## src/rtl/prio_enc_queue.sv

```systemverilog
// prio_enc_queue
// ----------------------------------------------------------------------------
// Registered priority encoder that captures request pulses into a sticky
// pending register. It hands out one granted channel index per cycle through
// a valid/ready output register and holds the grant while the consumer stalls.
//
// Parameters
//   N      number of request channels (2..64)
//   IDX_W  derived width of out_idx  ($clog2(N))
//   CNT_W  derived width of pend_cnt ($clog2(N+1))
//
// Ports
//   clk         rising-edge clock
//   rst         asynchronous active-high reset
//   req_in      request pulses, one per channel, captured every edge
//   out_valid   output register holds a grant
//   out_ready   consumer accepts the grant this cycle
//   out_idx     granted channel index
//   out_onehot  one-hot form of out_idx
//   pend_cnt    registered count of pending channels
//   pend_any    some channel is pending
//
// Configuration
//   PRIO_ENC_RR_EN  when defined, selection is round-robin: the search starts
//                   one below the last granted index and walks downward with
//                   wrap. When undefined, the highest pending index always wins.
// ----------------------------------------------------------------------------
module prio_enc_queue #(
    parameter  int N     = 8,
    localparam int IDX_W = $clog2(N),
    localparam int CNT_W = $clog2(N + 1)
) (
    input  logic             clk,
    input  logic             rst,
    input  logic [N-1:0]     req_in,
    output logic             out_valid,
    input  logic             out_ready,
    output logic [IDX_W-1:0] out_idx,
    output logic [N-1:0]     out_onehot,
    output logic [CNT_W-1:0] pend_cnt,
    output logic             pend_any
);

    // The output register is either empty or holding one grant.
    typedef enum logic {
        EMPTY = 1'b0,
        FULL  = 1'b1
    } state_t;

    state_t           state;
    state_t           state_next;
    logic [N-1:0]     pending;
    logic [N-1:0]     pending_next;
    logic [N-1:0]     pop_mask;
    logic [IDX_W-1:0] sel;
    logic             load;
    logic             have_req;

`ifdef PRIO_ENC_RR_EN
    logic [IDX_W-1:0] last;

    // Round-robin pick: every pending channel gets a distance measured
    // downward from the channel just below the last grant, and the nearest
    // one wins. With last at 0 the search starts at N-1, so the first grant
    // after reset matches the fixed-priority choice.
    always_comb begin
        int start;
        int dist;
        int best;
        sel   = '0;
        best  = N;
        dist  = 0;
        start = (last == '0) ? (N - 1) : (int'(last) - 1);
        for (int i = 0; i < N; i++) begin
            dist = start - i;
            if (dist < 0) begin
                dist = dist + N;
            end
            if (pending[i] && (dist < best)) begin
                best = dist;
                sel  = IDX_W'(i);
            end
        end
    end

    // Remember the most recent grant so the next search begins below it.
    always_ff @(posedge clk or posedge rst) begin
        if (rst) begin
            last <= '0;
        end else if (load && have_req) begin
            last <= sel;
        end
    end
`else
    // Fixed priority: scanning upward lets the highest pending index win.
    always_comb begin
        sel = '0;
        for (int i = 0; i < N; i++) begin
            if (pending[i]) begin
                sel = IDX_W'(i);
            end
        end
    end
`endif

    // Next-state logic. The output register can reload when it is empty or
    // its current grant is being accepted. A reload with work available pops
    // the selected channel. New requests are ORed in after the pop so a
    // channel requested on the same edge it is granted stays pending.
    always_comb begin
        state_next = state;
        pop_mask   = '0;
        have_req   = |pending;
        load       = (state == EMPTY) || out_ready;
        if (load) begin
            if (have_req) begin
                state_next = FULL;
                pop_mask   = {{(N-1){1'b0}}, 1'b1} << sel;
            end else begin
                state_next = EMPTY;
            end
        end
        pending_next = (pending & ~pop_mask) | req_in;
    end

    // State, pending bits and output registers. The count tracks the value
    // pending is about to take, so it stays aligned with the register.
    always_ff @(posedge clk or posedge rst) begin
        if (rst) begin
            state      <= EMPTY;
            pending    <= '0;
            pend_cnt   <= '0;
            out_idx    <= '0;
            out_onehot <= '0;
        end else begin
            state    <= state_next;
            pending  <= pending_next;
            pend_cnt <= CNT_W'($countones(pending_next));
            if (load) begin
                if (have_req) begin
                    out_idx    <= sel;
                    out_onehot <= pop_mask;
                end else begin
                    out_idx    <= '0;
                    out_onehot <= '0;
                end
            end
        end
    end

    assign out_valid = (state == FULL);
    assign pend_any  = |pending;

endmodule

```

## config.mk

```make
export PLATFORM = asap7
export DESIGN_NAME = prio_enc_queue
export DESIGN_NICKNAME = d
export VERILOG_FILES = /design/src/rtl/prio_enc_queue.sv
export SDC_FILE = /design/constraint.sdc
export NUM_CORES = 1
export LEC_CHECK = 0
export ABC_AREA = 1
export BUFFER_PORTS_ARGS = -buffer_cell BUFx2_ASAP7_75t_R
export CORE_MARGIN = 1.2
export CORE_UTILIZATION = 55
export CORNER = BC
export CTS_CLUSTER_DIAMETER = 20
export DETAILED_ROUTE_END_ITERATION = 12
export PLACE_DENSITY_LB_ADDON = 0.05
export SLEW_MARGIN = 30
export SYNTH_ARGS = -nofsm -noshare
export SYNTH_HDL_FRONTEND = slang
export SYNTH_SLANG_ARGS = --single-unit
```

## constraint.sdc

```tcl
# times in ps, capacitances in fF
create_clock -name clk -period 490 [get_ports clk]
set_clock_uncertainty 20 [all_clocks]
set_input_delay 73.5 -clock clk [delete_from_list [all_inputs] [get_ports clk]]
set_output_delay 73.5 -clock clk [all_outputs]
set_load 1 [all_outputs]
```

==> impl_metrics.py, run 1 <==
metrics = {
    "logic_synthesis": {
        "ys_warn_count": 1,
        "ys_ff_latch": 24,
        "seq_area_frac_synth": 0.492,
        "ys_types": 22,
        "avgSynthCellArea_sq_um": 0.134,
        "syn_area_sq_um": 18.5,
        "syn_inst": 138,
    },
    "power": {
        "peakVddDrop_uv": 3430,
        "p_total_uw": 121,
        "cellPowerDensity_mw_per_mm2": 5270,
        "leakagePower_uw": 0.0108,
    },
    "sta": {
        "rsz0062_at_grt": "false",
        "tightest_slew_ps": 146,
        "whs_ps": 23.5,
        "min_period_over_period": 0.836,
        "fin_tns_setup_ps": 0,
        "fin_crit_ps": 410,
        "max-slew-margin-rel": 0.544,
        "fmax_mhz": 2440,
        "final_max_slew_viol_count": 0,
        "setup_viol": 0,
        "hold_violations": 0,
    },
    "place": {
        "port_buffers": 27,
        "gp_congestion": 0.476,
        "dp_hpwl_um": 269,
    },
    "worst_hold_path": {
        "hold_class": "flip-flop to flip-flop",
    },
    "routing": {
        "ant_nets": 0,
        "wl_um": 318,
        "drt_pre_antenna_iters": 2,
        "routedWlPerCell_um": 1.38,
        "drt_iter0_markers": 28,
        "drcViolationCount": 0,
        "via_count": 1262,
        "vias_per_cell": 5.46,
    },
    "floorplan": {
        "dieArea_sq_um": 67.2,
        "design.portCount": 28,
        "die_w_um": 8.20,
        "row_count": 20,
        "start_util": 0.599,
        "die_h_um": 8.20,
        "core_area_sq_um": 30.9,
    },
    "outcome": {
        "status": "complete, no violations",
    },
    "critical_path": {
        "critPathKind": "flip-flop to flip-flop",
        "cp_max_fo": 14,
        "arrival_ps": 414,
        "endpoint_kind": "flip-flop",
        "start_kind": "flip-flop",
        "required_ps": 494,
    },
    "finish": {
        "fin_util": 0.740,
        "layout_commonest_cell": "INVx1",
        "n_antenna_cell": 0,
        "nNetsFinal": 208,
        "seq_area_sq_um": 9.10,
        "drive_gt1_frac": 0.220,
        "area_growth_pct": 23.6,
        "multi_input_area_sq_um": 7.20,
        "fillers": 170,
        "layout_common_cells": "INVx1, BUFx2, DFFASRHQNx1, TIEHIx1, AO21x1",
    },
    "clock_network": {
        "cts_setup_buffers": 0,
        "cts_made_buffers": 3,
        "cts_tree": "done",
        "cts_buffer_depth": 2,
        "cts_sinks": 24,
        "htree_levels": 1,
        "worstSkewPairLatency_ps": 36,
        "clock-root-buffer": "BUFx2",
        "ctsResizeCount": 0,
        "clk_pin_slew_ps": 29,
        "ctsHoldBuffers": 0,
    },
    "global_routing": {
        "grt_pass1_vias": 1235,
        "grt_max_degree": 25,
        "grt_overflow": 0,
        "grtUsageTotal": 0.0625,
        "grt_pass1_wl_um": 544,
    },
    "run": {
        "maxCapViolCount": 0,
    },
}
flip-flops by register name (all words and copies together), names as in the netlist:
name,cells
out_valid,1
pend_cnt,4
out_onehot,8
out_idx,3
pending,8
metrics by stage:
stage	instances	area, sq um	setup WS (ps)
after floorplan	161	19.5	70.5
after global placement	228	22.7	50.1
after detailed placement	228	22.7	44.6
after CTS	231	22.9	77.2
after global routing	231	22.9	56.3
final	231	22.9	80.5
cells by family (layout without fill, tap and decap cells):
group,Yosys count,in the layout,synth area share
and+or+nand+nor,28,28,0.151
buffers and inverters,48,78,0.117
other,1,24,0.00236
xor gates and xnor gates,2,2,0.0181
adders and majority gates,4,4,0.0441
AOI/OAI and AO/OA,31,31,0.176
DFF,24,24,0.492
worst max-delay path, stage by stage (launching register included):
cell and delay (ps):
DFFASRHQNx1 53, NOR2x2 24, INVx1 24, NAND2x1 17, NOR2x1 11, INVx1 12
NOR2x1 14, OAI21x1 17, FAx1 34, INVx1 13, FAx1 30, INVx1 13
FAx1 15, INVx1 14, FAx1 40, INVx1 19, XOR2x2 28
worst paths after layout:
| check | start | to | slack (ps) | depth (start not counted) |
|---|---|---|---|---|
| worst max-delay path | out_valid | pend_cnt[1] | 80 | 16 |
| worst min-delay path | pending[0] | pending[0] | 23 | 1 |
| worst max register to register | out_valid | pend_cnt[1] | 80 | 16 |
| worst min register to register | pending[0] | pending[0] | 23 | 1 |
| max in group asynchronous | rst | out_onehot[5] | 376 | 2 |
| min in group asynchronous | rst | out_onehot[0] | 48 | 2 |
per-layer routing:
layer,up-vias,routed length [um],GRT usage
M5,0,17,0.0246
M7,-,0,0
M2,689,108,0.129
M3,73,159,0.130
M6,0,0,0
M4,21,33,0.0225
M1,479,-,-
area by class of cell:
type | instances | area share
tap | 40 | 0.0510
tie | 24 | 0.0459
clock buffer | 3 | 0.00956
timing repair buffer | 28 | 0.0899
sequential | 24 | 0.398
inverter | 47 | 0.0911
multi-input combinational | 65 | 0.315
power by group:
| group | internal [uW] | switching (uW) | total (uW) |
|---|---|---|---|
| clock network | 8.43 | 21.4 | 29.9 |
| registers | 62.1 | 1.82 | 63.9 |
| logic | 11.2 | 15.6 | 26.8 |
cell usage after synthesis:
| library cell | count | area share |
|---|---|---|
| INVx1 | 45 | 0.11 |
| OAI21x1 | 11 | 0.069 |
| AND2x2 | 4 | 0.019 |
| BUFx2 | 1 | 0.0039 |
| AOI21x1 | 5 | 0.032 |
| XOR2x2 | 1 | 0.0087 |
| NAND2x1 | 8 | 0.038 |
| FAx1 | 4 | 0.044 |
| AND4x1 | 1 | 0.0055 |
| OR4x1 | 1 | 0.0055 |
| NAND3x1 | 1 | 0.0087 |
| INVx2 | 2 | 0.0063 |
| NOR3x1 | 1 | 0.0087 |
| NAND2x2 | 2 | 0.016 |
| AO32x1 | 2 | 0.013 |
| AO21x1 | 12 | 0.057 |
| NOR2x2 | 1 | 0.0079 |
| OA21x2 | 1 | 0.0055 |
| DFFASRHQNx1 | 24 | 0.49 |
| NOR2x1 | 9 | 0.043 |
| TIEHIx1 | 1 | 0.0024 |
| XOR2x1 | 1 | 0.0095 |
Power figures use the tool's default switching activity.
==> run 2: changes to the inputs <==
--- a/config.mk
+++ b/config.mk
@@ -8,7 +8,7 @@
 export ABC_AREA = 1
 export BUFFER_PORTS_ARGS = -buffer_cell BUFx2_ASAP7_75t_R
 export CORE_MARGIN = 1.2
-export CORE_UTILIZATION = 55
+export CORE_UTILIZATION = 50
 export CORNER = BC
 export CTS_CLUSTER_DIAMETER = 20
 export DETAILED_ROUTE_END_ITERATION = 12
==> constraint.sdc (replaced) <==
# times in ps, capacitances in fF
create_clock -name clk -period 340 [get_ports clk]
set_clock_uncertainty 20 [all_clocks]
set_input_delay 51 -clock clk [delete_from_list [all_inputs] [get_ports clk]]
set_output_delay 51 -clock clk [all_outputs]
set_load 1 [all_outputs]
==> run 2 against run 1 <==
  * The run now ends with negative setup slack unresolved
  * Highest routed layer unchanged
  * Maximum frequency grew 6.5%
  * Combinational power rose by 74%
  * First-iteration DRC count is 11% lower
  * Clock-buffer cell count is 1 higher
  * Wire length is 4.4% higher
  * Power rose by 62%
  * Clock power rose by 92%
  * Largest power group unchanged
  * Flip-flop and latch count did not move
  * Sequential share of layout area down 4.8 points
  * Largest cell class unchanged
  * Cell count increased by 15%
  * Critical path depth fell by 1
==> impl_metrics.py, run 2 (synthesized netlist as in run 1, its figures left out) <==
metrics = {
    "outcome": {
        "status": "finished with violations",
        "violations": "negative setup slack",
    },
    "routing": {
        "drcViolationCount": 0,
        "drt_iter0_markers": 25,
        "wl_um": 332,
        "ant_nets": 0,
        "route.m3.wl_um": 159,
        "wl_m4_um": 20,
        "via_count": 1369,
        "drt_pre_antenna_iters": 2,
        "wl_m2_um": 129,
        "routedWlPerCell_um": 1.25,
        "vias_per_cell": 5.17,
    },
    "worst_hold_path": {
        "hold_start": "req_in[3]",
        "whs_path_depth": 3,
        "hold_class": "primary input to flip-flop",
        "hold-path-endpoint": "pending[3]",
    },
    "clock_network": {
        "cts_sinks": 24,
        "clk_pin_slew_ps": 29,
        "ctsHoldBuffers": 0,
        "worstSkewPairLatency_ps": 37,
        "cts_buffer_depth": 2,
        "clock-root-buffer": "BUFx2",
        "cts_made_buffers": 3,
        "cts_tree": "done",
        "htree_levels": 1,
    },
    "finish": {
        "layout_common_cells": "INVx1, BUFx3, BUFx2",
        "layout_commonest_cell": "INVx1",
        "multi_input_area_sq_um": 7.26,
        "nNetsFinal": 239,
        "area_growth_pct": 40.5,
        "seq_area_sq_um": 9.10,
        "fillers": 192,
        "n_antenna_cell": 0,
        "drive_gt1_frac": 0.350,
        "reg.largest.list": "out_onehot x8, pending x8, pend_cnt x4",
    },
    "critical_path": {
        "required_ps": 347,
        "cp_max_fo": 4,
        "reg2reg_depth": 15,
        "rrSetupSlack_ps": -44,
        "r2r_end": "pend_cnt[1]",
        "arrival_ps": 391,
        "cp-startpoint": "pending[3]",
        "endpoint_kind": "flip-flop",
        "start_kind": "flip-flop",
        "critPathKind": "flip-flop to flip-flop",
        "timing.rr.start": "pending[3]",
    },
    "floorplan": {
        "core_area_sq_um": 34.0,
        "design.portCount": 28,
        "start_util": 0.544,
        "row_count": 21,
        "dieArea_sq_um": 72.0,
        "die_w_um": 8.48,
        "die_h_um": 8.48,
    },
    "sta": {
        "fin_ws_ps": -44.4,
        "rsz0062_at_grt": "true",
        "hold_violations": 0,
        "min_period_over_period": 1.13,
        "setup_viol": 4,
        "max-slew-margin-rel": 0.554,
        "fmax_mhz": 2600,
        "tightest_slew_ps": 143,
        "fin_crit_ps": 384,
        "fin_tns_setup_ps": -117,
        "final_max_slew_viol_count": 0,
    },
    "power": {
        "p_comb_frac": 0.238,
        "p_total_uw": 195,
        "cell_internal_pwr_uw": 137,
        "cellPowerDensity_mw_per_mm2": 7520,
        "peakVddDrop_uv": 3180,
        "p_switching_uw": 58.7,
        "clkPwrFrac": 0.294,
        "switching_share": 0.301,
        "leakagePower_uw": 0.0145,
        "p_seq_frac": 0.468,
    },
    "global_routing": {
        "grt_pass1_vias": 1332,
        "grt_overflow": 0,
        "grtUsageTotal": 0.0623,
        "grt_pass1_wl_um": 555,
        "grt_max_degree": 25,
    },
    "place": {
        "port_buffers": 27,
        "dp_hpwl_um": 278,
        "gp_congestion": 0.482,
    },
    "run": {
        "maxCapViolCount": 0,
    },
}
-- run 2: changes by cell type in the layout (fill, tap and decap cells not counted) --
cell    delta
BUFx3     +30
BUFx6f     +1
BUFx8      +1
INVx1      -3
INVx2      +2
INVx3      +1
NOR2x1     -1
NOR2x2     +1
-- run 2: worst max path at each step --
stage	endpoint	slack [ps]	cells past startpoint
after floorplan	pend_cnt[1]	-70	16
after global placement	pend_cnt[1]	-42	17
after detailed placement	pend_cnt[1]	-53	17
after CTS	pend_cnt[1]	-50	15
after global routing	pend_cnt[1]	-64	16
final	pend_cnt[1]	-44	15
-- run 2: layout make-up --
cell class / count / share of cell area
tap: 42 / 0.0471
timing repair buffer: 59 / 0.186
sequential: 24 / 0.350
inverter: 47 / 0.0824
clock buffer: 4 / 0.0151
tie: 24 / 0.0404
multi-input combinational: 65 / 0.279
-- run 2: metal layers --
metal  vias to the layer above  part of all wire  GRT usage
M7                           -                 0          0
M6                           0                 0          0
M5                           0             0.069     0.0327
M4                          21             0.060     0.0178
M3                          53              0.48      0.125
M2                         754              0.39      0.131
M1                         541                 -          -
-- run 2: stage by stage --
step	worst slack (ps)	hold slack, ps	cell area (sq um)	cells	util
after floorplan	-69.8	21.7	19.5	161	-
after global placement	-42.0	23.2	25.1	257	0.738
after detailed placement	-52.8	24.1	25.1	257	0.738
after CTS	-49.9	2.84	25.8	264	0.758
after global routing	-63.8	2.24	26.0	265	0.765
final	-44.4	2.98	26.0	265	0.765
-- run 2: critical path, cell delays in order, from the launching register on --
cell         delay (ps)
DFFASRHQNx1          59
NAND2x2              17
AO21x1               20
INVx2                 8
NAND2x1              11
NOR2x1               13
OAI21x1              17
FAx1                 32
INVx1                13
FAx1                 30
INVx1                13
FAx1                 14
INVx1                13
FAx1                 43
INVx1                20
XOR2x2               29
-- run 2: what timing repair did --
item                                   4_1_cts  5_1_grt
resized for setup                            2        4
setup endpoints to repair                    4        4
endpoints found under the hold margin        0        0
setup buffers                                3        1
pin swaps                                    2        2
-- run 2: power groups by stage --
stage                     registers, uW  clock network, uW  logic, uW
after global placement             94.1                  0       44.9
final                              91.5               57.4       46.5
after global routing               91.8               61.1       49.5
after detailed placement           94.2                  0       45.3
after CTS                          91.6               57.7       45.7
after floorplan                    94.4                  0       27.3
==> run 3: changes to the inputs <==
--- a/config.mk
+++ b/config.mk
@@ -8,7 +8,7 @@
 export ABC_AREA = 1
 export BUFFER_PORTS_ARGS = -buffer_cell BUFx2_ASAP7_75t_R
 export CORE_MARGIN = 1.2
-export CORE_UTILIZATION = 50
+export CORE_UTILIZATION = 55
 export CORNER = BC
 export CTS_CLUSTER_DIAMETER = 20
 export DETAILED_ROUTE_END_ITERATION = 12
==> constraint.sdc (replaced) <==
# times in ps, capacitances in fF
create_clock -name clk -period 410 [get_ports clk]
set_clock_uncertainty 20 [all_clocks]
set_input_delay 61.5 -clock clk [delete_from_list [all_inputs] [get_ports clk]]
set_output_delay 61.5 -clock clk [all_outputs]
set_load 1 [all_outputs]
==> run 3 against run 2 <==
  * The flow now finishes without violations
  * Maximum frequency down 3.8%
  * Sequential share of layout area rose by 3.3 points
  * Combinational power fell by 27%
==> impl_metrics.py, run 3 (synthesized netlist as in run 1, its figures left out) <==
metrics = {
    "power": {
        "cell_internal_pwr_uw": 98.8,
        "peakVddDrop_uv": 3810,
        "p_seq_frac": 0.524,
        "p_comb_frac": 0.233,
        "cellPowerDensity_mw_per_mm2": 6130,
        "switching_share": 0.321,
        "clkPwrFrac": 0.243,
        "leakagePower_uw": 0.0118,
        "p_switching_uw": 46.6,
    },
    "clock_network": {
        "cts_made_buffers": 3,
        "clk_pin_slew_ps": 29,
        "cts_buffer_depth": 2,
        "ctsHoldBuffers": 0,
        "cts_sinks": 24,
        "worstSkewPairLatency_ps": 36,
        "cts_tree": "done",
        "clock-root-buffer": "BUFx2",
        "htree_levels": 1,
    },
    "sta": {
        "fin_crit_ps": 400,
        "tightest_slew_ps": 146,
        "fmax_mhz": 2500,
        "hold_violations": 0,
        "fin_ws_ps": 10.4,
        "final_max_slew_viol_count": 0,
        "min_period_over_period": 0.975,
        "rsz0062_at_grt": "true",
        "setup_viol": 0,
        "max-slew-margin-rel": 0.544,
    },
    "global_routing": {
        "grt_max_degree": 25,
        "grt_overflow": 0,
        "grt_pass1_vias": 1305,
        "grt_pass1_wl_um": 551,
        "grtUsageTotal": 0.0631,
    },
    "routing": {
        "drt_pre_antenna_iters": 2,
        "wl_um": 324,
        "drt_iter0_markers": 9,
        "via_count": 1294,
        "vias_per_cell": 5.41,
        "ant_nets": 0,
        "routedWlPerCell_um": 1.36,
        "drcViolationCount": 0,
    },
    "floorplan": {
        "row_count": 20,
        "die_h_um": 8.20,
        "start_util": 0.599,
        "dieArea_sq_um": 67.2,
        "design.portCount": 28,
        "die_w_um": 8.20,
        "core_area_sq_um": 30.9,
    },
    "critical_path": {
        "timing.rr.start": "pending[7]",
        "r2r_end": "pend_cnt[1]",
        "required_ps": 414,
        "rrSetupSlack_ps": 10,
        "critPathKind": "flip-flop to flip-flop",
        "arrival_ps": 404,
        "endpoint_kind": "flip-flop",
        "cp_max_fo": 3,
        "start_kind": "flip-flop",
        "reg2reg_depth": 16,
    },
    "place": {
        "port_buffers": 27,
        "dp_hpwl_um": 274,
        "dp_slack_ps": 5.89,
        "placed_area_sq_um": 23.0,
        "dp.cells": 232,
        "gp_congestion": 0.474,
    },
    "finish": {
        "area_growth_pct": 28.3,
        "nNetsFinal": 216,
        "seq_area_sq_um": 9.10,
        "fillers": 173,
        "multi_input_area_sq_um": 7.33,
        "stdcell_count": 239,
        "layout_common_cells": "INVx1, BUFx2, DFFASRHQNx1, TIEHIx1",
        "layout_commonest_cell": "INVx1",
        "postLayoutCellArea_sq_um": 23.7,
        "n_antenna_cell": 0,
        "reg.largest.list": "out_onehot x8, pending x8, pend_cnt x4",
        "drive_gt1_frac": 0.271,
    },
    "run": {
        "maxCapViolCount": 0,
    },
    "outcome": {
        "status": "complete, no violations",
    },
    "worst_hold_path": {
        "hold-path-endpoint": "pending[3]",
        "hold_class": "primary input to flip-flop",
        "whs_path_depth": 3,
        "hold_start": "req_in[3]",
    },
}
[run 3: cell types whose count changed in the layout (fill, tap and decap cells not counted), sizes merged]
cell  previous run  this run
BUF             63        39
[run 3: stage by stage]
| step | TNS [ps] | power, uW | hold WS [ps] | util |
|---|---|---|---|---|
| finish | 0 | 145 | 15.1 | 0.768 |
| global route | -5.51 | 150 | 14.7 | 0.768 |
| CTS | 0 | 145 | 14.9 | 0.751 |
| detailed placement | 0 | 112 | 24.6 | 0.744 |
| global placement | 0 | 111 | 23.4 | 0.744 |
| floorplan | 0 | 101 | 21.7 | - |
[run 3: final cells by class]
class,instances,area share
Tie cell,24,0.0442
Inverter,47,0.0891
Timing Repair Buffer,36,0.116
Clock buffer,3,0.00921
Sequential cell,24,0.383
Multi-Input combinational cell,65,0.309
Tap cell,40,0.0491
[run 3: how the worst max path moves through the flow]
stage | startpoint | end | slack [ps] | cells past startpoint
floorplan | pending[5] | pend_cnt[1] | 0.2 | 16
global placement | out_ready | pend_cnt[1] | 14 | 17
detailed placement | out_ready | pend_cnt[1] | 6 | 17
CTS | pending[7] | pend_cnt[1] | 4 | 16
global route | pending[7] | pend_cnt[1] | -6 | 16
finish | pending[7] | pend_cnt[1] | 10 | 16
[run 3: routing by layer]
layer,routed length [um],global-route usage,up-vias
M1,-,-,494
M2,109,0.131,715
M3,168,0.133,65
M4,26,0.0183,20
M5,19,0.0271,0
M6,0,0,0
M7,0,0,-
[run 3: power by group through the flow]
stage	Clock [uW]	Sequential (uW)	Combinational, uW
CTS	35.7	76.3	33.2
global placement	0	78.3	32.7
global route	37.2	76.4	36.1
finish	35.3	76.2	33.9
detailed placement	0	78.5	33.1
floorplan	0	78.3	22.6
[run 3: repair_timing]
action                     4_1_cts  5_1_grt
setup endpoints to repair        0        2
setup buffers                    0        4
resized for setup                0        5
[run 3: critical path, cell delays in order (launching register included)]
cell	delay, ps
DFFASRHQNx1	54
NAND2x1	21
BUFx3	17
AO21x2	15
INVx3	9
NAND2x2	11
NOR2x1	11
OAI21x1	17
FAx1	36
INVx1	15
FAx1	32
INVx1	13
FAx1	14
INVx1	14
FAx1	41
INVx1	18
XOR2x2	27
